$ cat config.mk
export PLATFORM = ihp-sg13g2
export DESIGN_NAME = eth_header_decoder
export DESIGN_NICKNAME = d
export VERILOG_FILES = /design/src/rtl/eth_parser_pkg.sv /design/src/rtl/eth_desc_fifo.sv /design/src/rtl/eth_header_decoder.sv
export SDC_FILE = /design/constraint.sdc
export NUM_CORES = 1
export LEC_CHECK = 0
export ABC_AREA = 1
export BUFFER_PORTS_ARGS = -buffer_cell sg13g2_buf_4
export CORE_ASPECT_RATIO = 1.2
export CORE_MARGIN = 20
export CORE_UTILIZATION = 55
export DETAILED_ROUTE_END_ITERATION = 12
export HOLD_SLACK_MARGIN = 0.06
export PLACE_DENSITY = 0.83
export SLEW_MARGIN = 20
export SYNTH_ARGS = -nofsm -noshare
export SYNTH_HDL_FRONTEND = slang
export SYNTH_HIERARCHICAL = 1
export SYNTH_SLANG_ARGS = --single-unit
$ cat constraint.sdc
create_clock -name clk -period 2.2 [get_ports clk]
set_input_delay 0 -clock clk [delete_from_list [all_inputs] [get_ports clk]]
set_output_delay 0 -clock clk [all_outputs]
set_load 0.01 [all_outputs]
$ cat src/rtl/eth_parser_pkg.sv
// Shared types and constants for the Ethernet L2 header decoder: the
// descriptor layout, the EtherType classes and the decoder FSM states.
package eth_parser_pkg;

  localparam logic [15:0] ETYPE_IPV4 = 16'h0800;
  localparam logic [15:0] ETYPE_IPV6 = 16'h86DD;
  localparam logic [15:0] ETYPE_ARP  = 16'h0806;
  localparam logic [15:0] ETYPE_VLAN = 16'h8100;
  localparam logic [15:0] ETYPE_QINQ = 16'h88A8;

  // Byte offset of the L3 header for untagged and single-tagged frames
  localparam logic [4:0] L2_HDR_LEN      = 5'd14;
  localparam logic [4:0] L2_VLAN_HDR_LEN = 5'd18;

  // CLS_OTHER is encoded as zero so that an all-zero descriptor classifies as OTHER
  typedef enum logic [1:0] {
    CLS_OTHER = 2'd0,
    CLS_IPV4  = 2'd1,
    CLS_IPV6  = 2'd2,
    CLS_ARP   = 2'd3
  } eth_class_e;

  typedef struct packed {
    logic [47:0] dst_mac;
    logic [47:0] src_mac;
    logic        vlan_present;
    logic [15:0] vlan_tci;
    logic [15:0] ethertype;
    logic [4:0]  l3_offset;
    logic        is_bcast;
    logic        is_mcast;
    eth_class_e  eth_class;
    logic        parse_error;
  } eth_desc_t;

  typedef enum logic [1:0] {
    ST_IDLE  = 2'd0,
    ST_HDR   = 2'd1,
    ST_GRACE = 2'd2,
    ST_BODY  = 2'd3
  } dec_state_e;

  // Map an EtherType onto the coarse L3 class carried in the descriptor
  function automatic eth_class_e classify(input logic [15:0] etype);
    eth_class_e cls;
    case (etype)
      ETYPE_IPV4: cls = CLS_IPV4;
      ETYPE_IPV6: cls = CLS_IPV6;
      ETYPE_ARP:  cls = CLS_ARP;
      default:    cls = CLS_OTHER;
    endcase
    return cls;
  endfunction

  // Descriptor emitted for a frame that ended before its header was complete
  function automatic eth_desc_t runt_desc();
    eth_desc_t d;
    d             = '0;
    d.eth_class   = CLS_OTHER;
    d.parse_error = 1'b1;
    return d;
  endfunction

endpackage

$ cat src/rtl/eth_desc_fifo.sv
// Small synchronous FIFO for descriptors. A push into a full FIFO is still
// accepted when a pop happens in the same cycle; push_ok reports acceptance.
// pop_data reads as zero while the FIFO is empty.
module eth_desc_fifo #(
  parameter type         T     = logic [7:0],
  parameter int unsigned DEPTH = 2
) (
  input  logic clk,
  input  logic rst,
  input  logic push,
  input  T     push_data,
  output logic push_ok,
  input  logic pop,
  output T     pop_data,
  output logic full,
  output logic empty
);

  localparam int unsigned AW = (DEPTH > 1) ? $clog2(DEPTH) : 1;
  localparam int unsigned CW = AW + 1;

  logic [AW-1:0] wr_ptr_q, wr_ptr_d;
  logic [AW-1:0] rd_ptr_q, rd_ptr_d;
  logic [CW-1:0] count_q, count_d;
  logic          pop_ok;
  T              mem_q [DEPTH];

  assign full    = (count_q == CW'(DEPTH));
  assign empty   = (count_q == '0);
  assign pop_ok  = pop && !empty;
  assign push_ok = push && (!full || pop_ok);

  // Head-of-queue read, forced to zero when nothing is buffered
  always_comb begin
    pop_data = mem_q[rd_ptr_q];
    if (empty) begin
      pop_data = '0;
    end
  end

  // Next-state for pointers and occupancy; depth is a power of two so pointers wrap naturally
  always_comb begin
    wr_ptr_d = wr_ptr_q;
    rd_ptr_d = rd_ptr_q;
    count_d  = count_q;
    if (push_ok) begin
      wr_ptr_d = wr_ptr_q + AW'(1);
    end
    if (pop_ok) begin
      rd_ptr_d = rd_ptr_q + AW'(1);
    end
    case ({push_ok, pop_ok})
      2'b10:   count_d = count_q + CW'(1);
      2'b01:   count_d = count_q - CW'(1);
      default: count_d = count_q;
    endcase
  end

  // Control state: pointers and occupancy, cleared asynchronously
  always_ff @(posedge clk or posedge rst) begin
    if (rst) begin
      wr_ptr_q <= '0;
      rd_ptr_q <= '0;
      count_q  <= '0;
    end else begin
      wr_ptr_q <= wr_ptr_d;
      rd_ptr_q <= rd_ptr_d;
      count_q  <= count_d;
    end
  end

  // Storage array; contents are never reset, emptiness is tracked by count_q
  always_ff @(posedge clk) begin
    if (push_ok) begin
      mem_q[wr_ptr_q] <= push_data;
    end
  end

endmodule

$ cat src/rtl/eth_header_decoder.sv
// Ethernet L2 header decoder. Decodes the captured header combinationally,
// tracks frame boundaries with a small FSM, queues one descriptor per frame
// and counts accepted and dropped descriptors.
module eth_header_decoder
  import eth_parser_pkg::*;
#(
  parameter int unsigned HEADER_BYTES = 18,
  parameter int unsigned FIFO_DEPTH   = 2
) (
  input  logic                         clk,
  input  logic                         rst,
  input  logic                         frame_start,
  input  logic                         frame_end,
  input  logic [HEADER_BYTES-1:0][7:0] header_bytes,
  input  logic                         header_valid,
  output logic                         out_valid,
  input  logic                         out_ready,
  output eth_desc_t                    out_desc,
  output logic [31:0]                  frame_count,
  output logic [15:0]                  drop_count
);

  dec_state_e  state_q, state_d;
  eth_desc_t   dec_desc;
  eth_desc_t   push_desc;
  logic [15:0] outer_type;
  logic        push;
  logic        push_ok;
  logic        pop;
  logic        fifo_full;
  logic        fifo_empty;
  logic [31:0] frame_count_q, frame_count_d;
  logic [15:0] drop_count_q, drop_count_d;

  // Combinational field decode; wire byte 0 is the most significant byte of each field
  always_comb begin
    dec_desc         = '0;
    outer_type       = {header_bytes[12], header_bytes[13]};
    dec_desc.dst_mac = {header_bytes[0], header_bytes[1], header_bytes[2],
                        header_bytes[3], header_bytes[4], header_bytes[5]};
    dec_desc.src_mac = {header_bytes[6], header_bytes[7], header_bytes[8],
                        header_bytes[9], header_bytes[10], header_bytes[11]};
    if ((outer_type == ETYPE_VLAN) || (outer_type == ETYPE_QINQ)) begin
      dec_desc.vlan_present = 1'b1;
      dec_desc.vlan_tci     = {header_bytes[14], header_bytes[15]};
      dec_desc.ethertype    = {header_bytes[16], header_bytes[17]};
      dec_desc.l3_offset    = L2_VLAN_HDR_LEN;
    end else begin
      dec_desc.vlan_present = 1'b0;
      dec_desc.vlan_tci     = '0;
      dec_desc.ethertype    = outer_type;
      dec_desc.l3_offset    = L2_HDR_LEN;
    end
    dec_desc.is_bcast    = &dec_desc.dst_mac;
    dec_desc.is_mcast    = header_bytes[0][0];
    dec_desc.eth_class   = classify(dec_desc.ethertype);
    dec_desc.parse_error = 1'b0;
  end

  // Frame-tracking FSM next state and descriptor push decision
  always_comb begin
    state_d   = state_q;
    push      = 1'b0;
    push_desc = dec_desc;
    case (state_q)
      ST_IDLE: begin
        if (frame_start) begin
          state_d = ST_HDR;
        end
      end
      ST_HDR: begin
        // A new frame start abandons the current header without a descriptor
        if (frame_start) begin
          state_d = ST_HDR;
        end else if (header_valid) begin
          push    = 1'b1;
          state_d = frame_end ? ST_IDLE : ST_BODY;
        end else if (frame_end) begin
          state_d = ST_GRACE;
        end
      end
      ST_GRACE: begin
        // The capture stage may deliver header_valid one cycle after tlast;
        // without it the frame was too short and becomes a runt.
        push = 1'b1;
        if (!header_valid) begin
          push_desc = runt_desc();
        end
        state_d = frame_start ? ST_HDR : ST_IDLE;
      end
      ST_BODY: begin
        if (frame_start) begin
          state_d = ST_HDR;
        end else if (frame_end) begin
          state_d = ST_IDLE;
        end
      end
      default: state_d = ST_IDLE;
    endcase
  end

  // FSM state register
  always_ff @(posedge clk or posedge rst) begin
    if (rst) begin
      state_q <= ST_IDLE;
    end else begin
      state_q <= state_d;
    end
  end

  assign out_valid = !fifo_empty;
  assign pop       = out_valid && out_ready;

  eth_desc_fifo #(
    .T     (eth_desc_t),
    .DEPTH (FIFO_DEPTH)
  ) u_desc_fifo (
    .clk       (clk),
    .rst       (rst),
    .push      (push),
    .push_data (push_desc),
    .push_ok   (push_ok),
    .pop       (pop),
    .pop_data  (out_desc),
    .full      (fifo_full),
    .empty     (fifo_empty)
  );

  // Accepted descriptors wrap; drops saturate so a stuck consumer stays visible
  always_comb begin
    frame_count_d = frame_count_q;
    drop_count_d  = drop_count_q;
    if (push_ok) begin
      frame_count_d = frame_count_q + 32'd1;
    end
    if (push && !push_ok && (drop_count_q != 16'hFFFF)) begin
      drop_count_d = drop_count_q + 16'd1;
    end
  end

  // Statistics counters
  always_ff @(posedge clk or posedge rst) begin
    if (rst) begin
      frame_count_q <= '0;
      drop_count_q  <= '0;
    end else begin
      frame_count_q <= frame_count_d;
      drop_count_q  <= drop_count_d;
    end
  end

  assign frame_count = frame_count_q;
  assign drop_count  = drop_count_q;

  // fifo_full is implied by push_ok; kept for observability in waveforms
  logic unused_full;
  assign unused_full = fifo_full;

endmodule

# After elaboration in Yosys (flattened, before gate mapping)
# Memories as Yosys holds them, arrays and structs flattened.
# Cells that the tools add are included.
[word_totals]
ff_bits = 54
mem_bits_rw = 278
input_bits = 150
n_memories = 1
[memory_table]
columns = ["name", "depth", "width", "read_ports", "rd_clocked_by_memory_dff", "write_ports", "line", "text"]
rows = [
  ["u_desc_fifo.mem_q", 2, 139, 1, 0, 1, "eth_desc_fifo.sv:26", "T mem_q [DEPTH];"],
]
[classes]
add_sub_neg = 6
eq_ne = 15
n_mux = 20
reduce_logical = 15
[op_table]
columns = ["operator", "n"]
rows = [
  ["two-way mux 139 bit", 3],
  ["== test 16 bit (second input constant)", 3],
  ["AND reduction 48 bit", 1],
  ["two-way mux 38 bit", 1],
  ["adder 32 x 1 -> 32 bit (second input constant)", 1],
  ["== test 16 x 12 -> 1 bit (second input constant)", 2],
  ["adder 16 x 1 -> 16 bit (second input constant)", 1],
  ["!= test 16 bit (second input constant)", 1],
  ["two-way mux 2 bit", 7],
  ["== test 2 bit (second input constant)", 4],
  ["case mux 2 bit (4 select lines)", 1],
  ["case mux 2 bit (3 select lines)", 1],
  ["logical AND 1 bit", 5],
  ["two-way mux 1 bit", 5],
  ["== test 2 x 1 -> 1 bit (second input constant)", 2],
  ["zero test 2 bit", 2],
  ["!= test 4 bit (second input constant)", 1],
  ["case mux 2 bit (2 select lines)", 1],
  ["zero test 1 bit", 3],
  ["!= test 3 bit (second input constant)", 1],
  ["AND reduction 3 bit", 1],
  ["adder 1 bit (second input constant)", 2],
  ["adder 2 x 1 -> 2 bit (second input constant)", 1],
  ["logical OR 1 bit", 2],
  ["other kinds (4)", 4],
]

# Depth between registers and ports, before layout
# Gate-level depths: netlist (run 1).
[depth]
ltp_word = 9
depth_mapped = 19

# Cells and area by module
# The synthesis (run 1) kept the hierarchy.
[modules_own_cells]
columns = ["module", "n_inst", "cells_per_inst", "area_per_inst_um2", "seq_area_each_um2"]
rows = [
  ["eth_desc_fifo", 1, 1533, 25343.5, 13814.8],
  ["eth_header_decoder", 1, 528, 6586.3, 2449.4],
]

# Worst setup path after synthesis (run 1)
# OpenSTA, ideal clock, no wires.
[synth_timing]
path_kind = "reg-to-reg"
from = "register u_desc_fifo.count_q[0]"
to = "register frame_count_q[31] (netlist: frame_count[31])"
arrival_time_ns = 1.775
required_ns = 2.077
slack_ns = 0.302
stages_incl_launch_ff = 18
n_path_buf = 3
synth_period_minus_slack_ns = 1.898
path_cell_list = "dfrbpq_1 > nor2_1 > buf_2 > buf_1 > nor2b_1 > inv_2 > nand3_1 > nand2_1 > inv_1 > buf_8 > inv_4 > nor3_2 > nand2_2 > nor2_2 > nand4_1 > nor3_2 > nand3_1 > xnor2_1"
[synth_between]
elab_chain_cells = 6
word_cells_on_any_way = 8
[synth_lines]
columns = ["item", "line", "text"]
rows = [
  ["start: declaration", "eth_desc_fifo.sv:24", "logic [CW-1:0] count_q, count_d;"],
  ["start signal: assignment", "eth_desc_fifo.sv:68", "count_q <= count_d;"],
  ["zero test 2 bit", "eth_desc_fifo.sv:29", "assign empty = (count_q == '0);"],
  ["named net fifo_empty", "eth_header_decoder.sv:31", "logic fifo_empty;"],
  ["zero test 1 bit", "eth_header_decoder.sv:111", "assign out_valid = !fifo_empty;"],
  ["logical AND 1 bit", "eth_header_decoder.sv:112", "assign pop = out_valid && out_ready;"],
  ["named net pop", "eth_header_decoder.sv:29", "logic pop;"],
  ["logical AND 1 bit", "eth_desc_fifo.sv:30", "assign pop_ok = pop && !empty;"],
  ["logical OR 1 bit", "eth_desc_fifo.sv:31", "assign push_ok = push && (!full || pop_ok);"],
  ["logical AND 1 bit", "eth_desc_fifo.sv:31", ""],
  ["named net push_ok", "eth_header_decoder.sv:28", "logic push_ok;"],
  ["end signal: assignment", "eth_header_decoder.sv:147", "frame_count_q <= frame_count_d;"],
  ["end: declaration", "eth_header_decoder.sv:32", "logic [31:0] frame_count_q, frame_count_d;"],
]
# The timed path passes the listed nets, and every way through them passes these cells.
# A chain may end at the register's enable or synchronous reset.

# Final worst setup path (run 1)
[layout_timing]
from = "register u_desc_fifo.count_q[0]"
to = "register frame_count_q[24] (netlist: frame_count[24])"
# Same word-level chain as after synthesis.

==> results.py, run 1 <==
metrics = {
    "run_status": {
        "outcome": "completed",
    },
    "clock_network": {
        "clkSlewWorstSetupHoldPaths_ns": 0.03,
        "root_buffer": "buf_8",
        "cts_made_buffers": 51,
        "clock-sinks": 332,
        "clockBufferDepth": 3,
        "cts_htree_levels": 3,
        "insertion_delay_ns": 0.33,
        "cts_tree": "done",
    },
    "setup_path": {
        "cp-end-kind": "flip-flop",
        "worstRegToRegCells": 16,
        "worst_ep_arrival_time_ns": 2.27,
        "cp.required_ns": 2.40,
        "crit_path_start_kind": "flip-flop",
        "slowest_delay_ns": 0.22,
        "path_max_fanout": 6,
        "path_class": "reg2reg",
        "path_cells": "nor2_1 -> nor2b_1 -> inv_2 -> nand3_1 -> nand2_1 -> inv_2 -> inv_4 -> nor3_2 -> nand2_2 -> nor2_2 -> nand2_2 -> nor2b_2 -> nand2_1 -> nor2b_1 -> a21oi_1 -> nor2_1",
        "critPathSlowestCell": "dfrbpq_1",
    },
    "placement": {
        "hpwlAfterDp_um": 55300,
        "io_buffers": 337,
        "post-place-ws_ns": 0.185,
        "gp_congestion": 0.581,
        "placed_cells_incl_taps": 2745,
    },
    "sta": {
        "tns_ns": 0,
        "drv_fanout": 0,
        "worst_pin_slew_ns": 0.421,
        "max-slew-margin-rel_pct": 83.2,
        "fmax_mhz": 483,
        "min_period_ns": 2.07,
        "slew_violations": 0,
        "finalHoldViolCount": 0,
        "period_share_pct": 94.1,
        "skew_ns": 0.00849,
        "setup_slack_ns": 0.129,
        "setup_violations": 0,
    },
    "floorplan": {
        "num_rows": 69,
        "start_util_pct": 55.8,
        "core_um2": 57200,
        "die_h_um": 304,
        "ios": 338,
        "n_tap_cell": 0,
        "dieWidth_um": 260,
        "fp.dieArea_um2": 79000,
    },
    "pwr": {
        "vdd_ir_drop_max_uv": 31300,
        "power.leakage_nw": 1290,
        "finalPower_w": 0.0239,
        "powerDensity_nw_per_um2": 561,
    },
    "drt": {
        "drt-vias-per-instance": 5.68,
        "wl_um": 77700,
        "drt-pass1-iter-count": 5,
        "wl_per_cell_um": 26.4,
        "wl_metal2_um": 42300,
        "metal4WireLength_um": 4260,
        "dr_wl_metal3_um": 31000,
        "drt_iter0_drc": 1189,
        "ant_nets": 0,
        "drcViolationCount": 0,
        "dr_total_vias": 16700,
    },
    "finish": {
        "area_growth_pct": 33.7,
        "drive_gt1_share_pct": 20.1,
        "final_nets": 3088,
        "finalNonFillerCells": 2943,
        "fillers": 2320,
        "diodes": 0,
    },
    "global_route": {
        "grt_pass1_vias": 16500,
        "grt_overflow": 0,
        "grt_pass1_wl_um": 119000,
        "antenna_found_initial": 0,
        "grt_max_degree": 9,
        "track_usage_pct": 12.7,
    },
    "yosys": {
        "yosysWarnings": 4,
        "synth_area_um2": 31900,
        "synthCells": 2060,
        "avgSynthCellArea_um2": 15.5,
    },
    "worst_hold_path": {
        "whs_path_depth": 5,
        "hold_path_class": "in2reg",
    },
    "flow_run": {
        "maxCapViolCount": 0,
    },
}
cell type report:
class	instances	area (µm²)	share of cell area, %
Multi-Input combinational cell	1385	12100	28.5
Tie cell	279	2020	4.75
Timing Repair Buffer	678	8660	20.3
Clock inverter	1	10.9	0.0255
Sequential cell	332	16300	38.1
Inverter	211	1170	2.74
Clock buffer	57	2390	5.60
path summary, 6_finish.rpt:
kind	startpoint	end	slack, ns
setup / recovery	u_desc_fifo/count_q[0]	frame_count[24]	0.13
hold / removal	header_bytes[101]	u_desc_fifo/mem_q[1][23]	0.08
setup reg to reg	u_desc_fifo/count_q[0]	frame_count[24]	0.13
hold reg to reg	u_desc_fifo/mem_q[1][77]	u_desc_fifo/mem_q[1][77]	0.29
max in group asynchronous	rst	frame_count[26]	1.31
min in group asynchronous	rst	frame_count[8]	0.30
routing by layer:
metal   vias up  global-route usage, %  part of all wire (%)
Metal2     7761                   33.9                    54
Metal4       11                  0.720                   5.5
Metal5        -                      0                 0.064
Metal3      663                   17.8                    40
Metal1     8274                      -                     -
layout by cell type (no fill, tap or decap), types with 9 or more instances in the layout:
cell	instances
nand2_2	164
buf_2	15
xnor2_1	21
nand4_1	10
a21oi_1	165
xor2_1	12
nand2_1	455
buf_1	186
buf_8	9
inv_1	204
tiehi	278
dfrbpq_1	332
o21ai_1	284
nor2b_1	103
buf_16	48
nand3_1	40
nor2_1	92
dlygate4sd3_1	139
buf_4	338
flip-flops by register name, summed over array words and instances (netlist names):
signal and cells:
drop_count 16, frame_count 32, state_q 2, u_desc_fifo/count_q 2, u_desc_fifo/mem_q 278, u_desc_fifo/rd_ptr_q 1
u_desc_fifo/wr_ptr_q 1
report_power, final:
group | switching (W) | internal [W] | total (W)
logic | 0.00382 | 0.00294 | 0.00676
clock network | 0.00183 | 0.00346 | 0.00528
registers | 0.000891 | 0.0110 | 0.0119
total | 0.00654 | 0.0174 | 0.0239
repair_timing:
| item | in CTS | in global routing |
|---|---|---|
| hold buffers | 139 | 0 |
| setup buffers | 0 | 1 |
| gates resized for setup | 0 | 4 |
| endpoints found under the setup margin | 0 | 24 |
| endpoints found under the hold margin | 261 | 0 |
through the flow:
step | utilization (%) | hold WS [ns] | cell area, µm²
after floorplan | - | 0.115 | 33900
after global placement | 66.4 | 0.196 | 38000
after detailed placement | 66.4 | 0.220 | 38000
after CTS | 74.5 | 0.0630 | 42600
after global routing | 74.6 | 0.0953 | 42700
final | 74.6 | 0.0826 | 42700
worst max-delay path, delay by kind of cell (launching register included):
family | cells | cell delay (ns)
compound gates | 1 | 0.14
simple gates | 12 | 1.36
flops | 1 | 0.22
buf+inv | 3 | 0.23
Note: power is estimated with default switching activity, not from simulation.
==> run 2: changes to the inputs <==
clock period = 2.5 ns   (was 2.2 ns; I/O delays follow)
==> run 2 against run 1 <==
First-iteration DRC count down 12%. Sequential share of layout area about the same. Flip-flop and latch count unchanged. Die area unchanged. Worst hold slack better by 0.0047 ns. Wire length down 3.1%. Clock-buffer cell count unchanged. Critical path depth down 3. Power down 12%. Via count down 1.8%. Clock skew up 0.0029 ns. Non-clock buffer count down 1.
==> results.py, run 2 (synthesis gave the netlist of run 1 again) <==
metrics = {
    "sta": {
        "setup_violations": 0,
        "period_share_pct": 83.5,
        "rsz0062_at_grt": "no",
        "slew_violations": 0,
        "fmax_mhz": 479,
        "drv_fanout": 0,
        "max-slew-margin-rel_pct": 79.2,
        "min_period_ns": 2.09,
        "tns_ns": 0,
        "skew_ns": 0.0113,
        "worst_pin_slew_ns": 0.520,
        "finalHoldViolCount": 0,
    },
    "floorplan": {
        "num_rows": 69,
        "ios": 338,
        "dieWidth_um": 260,
        "start_util_pct": 55.8,
        "n_tap_cell": 0,
        "core_um2": 57200,
        "die_h_um": 304,
        "fp.dieArea_um2": 79000,
    },
    "drt": {
        "ant_nets": 0,
        "drcViolationCount": 0,
        "drt-vias-per-instance": 5.58,
        "dr_total_vias": 16400,
        "drt-pass1-iter-count": 5,
        "drt_iter0_drc": 1043,
        "wl_um": 75200,
        "wl_per_cell_um": 25.6,
    },
    "setup_path": {
        "cp-end-kind": "flip-flop",
        "worstRegToRegCells": 13,
        "cp.required_ns": 2.70,
        "rr_startpoint": "state_q[0]",
        "reg2reg_to": "frame_count[31]",
        "worst_ep_arrival_time_ns": 2.29,
        "path_max_fanout": 7,
        "regToRegSetupSlack_ns": 0.41,
        "crit_path_start_kind": "flip-flop",
        "path_class": "reg2reg",
    },
    "pwr": {
        "power.leakage_nw": 1280,
        "p_seq_share_pct": 49.7,
        "vdd_ir_drop_max_uv": 16400,
        "p_comb_share_pct": 28.3,
        "finalPower_w": 0.0210,
        "switchingPower_w": 0.00571,
        "powerDensity_nw_per_um2": 493,
        "cellInternalPower_w": 0.0153,
        "switching_share_pct": 27.1,
        "pwr-share-clk_pct": 22.0,
    },
    "finish": {
        "diodes": 0,
        "multiInputGateArea_um2": 12100,
        "area_growth_pct": 33.6,
        "regMostFlops": "u_desc_fifo/mem_q",
        "drive_gt1_share_pct": 20.1,
        "largest_reg_flops": 278,
        "fillers": 2339,
        "final_common_cell": "nand2_1",
        "seq_area_um2": 16300,
        "final_nets": 3087,
        "most-common-layout-cells": "nand2_1 (456), buf_4 (345), dfrbpq_1 (332)",
    },
    "clock_network": {
        "clkSlewWorstSetupHoldPaths_ns": 0.03,
        "insertion_delay_ns": 0.33,
        "cts_tree": "done",
        "clockBufferDepth": 3,
        "postCtsSetupBuffers": 0,
        "cts.repair.resized": 0,
        "root_buffer": "buf_8",
        "cts_htree_levels": 3,
        "cts_made_buffers": 51,
        "clock-sinks": 332,
    },
    "global_route": {
        "track_usage_pct": 12.3,
        "grt_pass1_wl_um": 116000,
        "grt_pass1_vias": 16500,
        "grt_max_degree": 9,
        "antenna_found_initial": 0,
        "grt_overflow": 0,
    },
    "worst_hold_path": {
        "worstHoldStart": "header_bytes[100]",
        "whs_path_depth": 5,
        "hold_path_class": "in2reg",
        "hold-path-endpoint": "u_desc_fifo/mem_q[0][22]",
    },
    "run_status": {
        "outcome": "completed",
    },
    "placement": {
        "gp_congestion": 0.581,
        "hpwlAfterDp_um": 54900,
        "io_buffers": 337,
    },
    "flow_run": {
        "maxCapViolCount": 0,
    },
}
[run 2: cell types whose count changed in the layout (fill, tap and decap cells not counted), sizes merged]
cell	change
dlygate4sd3	-5
buf	+4
[run 2: metal layers]
metal	track usage [%]	wire length, µm	up-vias
Metal4	0.813	4400	0
Metal5	0	0	-
Metal3	17.6	30300	610
Metal2	32.7	40500	7523
Metal1	-	-	8280
[run 2: critical path: stages, from the launching register on]
cell and delay (ns):
dfrbpq_1 0.24, nand3_1 0.16, nand2b_1 0.13, nand2_1 0.13
nand2_1 0.12, inv_1 0.16, inv_4 0.06, nor3_2 0.11
nand2_2 0.07, nor2_2 0.08, nand4_1 0.25, nor3_2 0.20
nand3_1 0.14, xnor2_1 0.12
[run 2: worst max path at each step]
stage,start,to,slack [ns],depth (start not counted)
3_3_place_gp,header_bytes[96],u_desc_fifo/mem_q[0][31],0.53,15
5_1_grt,header_bytes[96],u_desc_fifo/mem_q[0][31],0.20,16
4_1_cts,header_bytes[96],u_desc_fifo/mem_q[0][31],0.43,16
3_5_place_dp,header_bytes[96],u_desc_fifo/mem_q[0][31],0.48,14
2_1_floorplan,u_desc_fifo/count_q[0],frame_count[31],0.62,17
6_report,state_q[0],frame_count[31],0.41,13
[run 2: final cells by class]
type | count | share of cell area, %
multi-input combinational | 1385 | 28.5
timing repair buffer | 677 | 20.3
tie | 279 | 4.75
clock buffer | 57 | 5.60
clock inverter | 1 | 0.0255
sequential | 332 | 38.1
inverter | 211 | 2.74
[run 2: power groups by stage]
stage / clock, W / sequential (W) / combinational, W
CTS: 0.00463 / 0.0104 / 0.00589
global route: 0.00482 / 0.0106 / 0.00654
floorplan: 0 / 0.0103 / 0.00347
detailed placement: 0 / 0.0105 / 0.00567
finish: 0.00462 / 0.0105 / 0.00595
global placement: 0 / 0.0104 / 0.00553
[run 2: what timing repair did]
item / 4_1_cts / 5_1_grt
endpoints found under the setup margin: 0 / 0
endpoints found under the hold margin: 253 / 0
hold buffers: 134 / 0
[run 2: metrics by stage]
| step | util [%] | hold WS (ns) | cell area [µm²] | setup WS (ns) | cells |
|---|---|---|---|---|---|
| 2_1_floorplan | - | 0.115 | 33900 | 0.615 | 2337 |
| 3_3_place_gp | 66.5 | 0.197 | 38100 | 0.529 | 2750 |
| 5_1_grt | 74.5 | 0.0805 | 42600 | 0.199 | 2942 |
| 6_report | 74.5 | 0.0873 | 42600 | 0.414 | 2942 |
| 3_5_place_dp | 66.5 | 0.208 | 38100 | 0.481 | 2750 |
| 4_1_cts | 74.5 | 0.0696 | 42600 | 0.433 | 2942 |
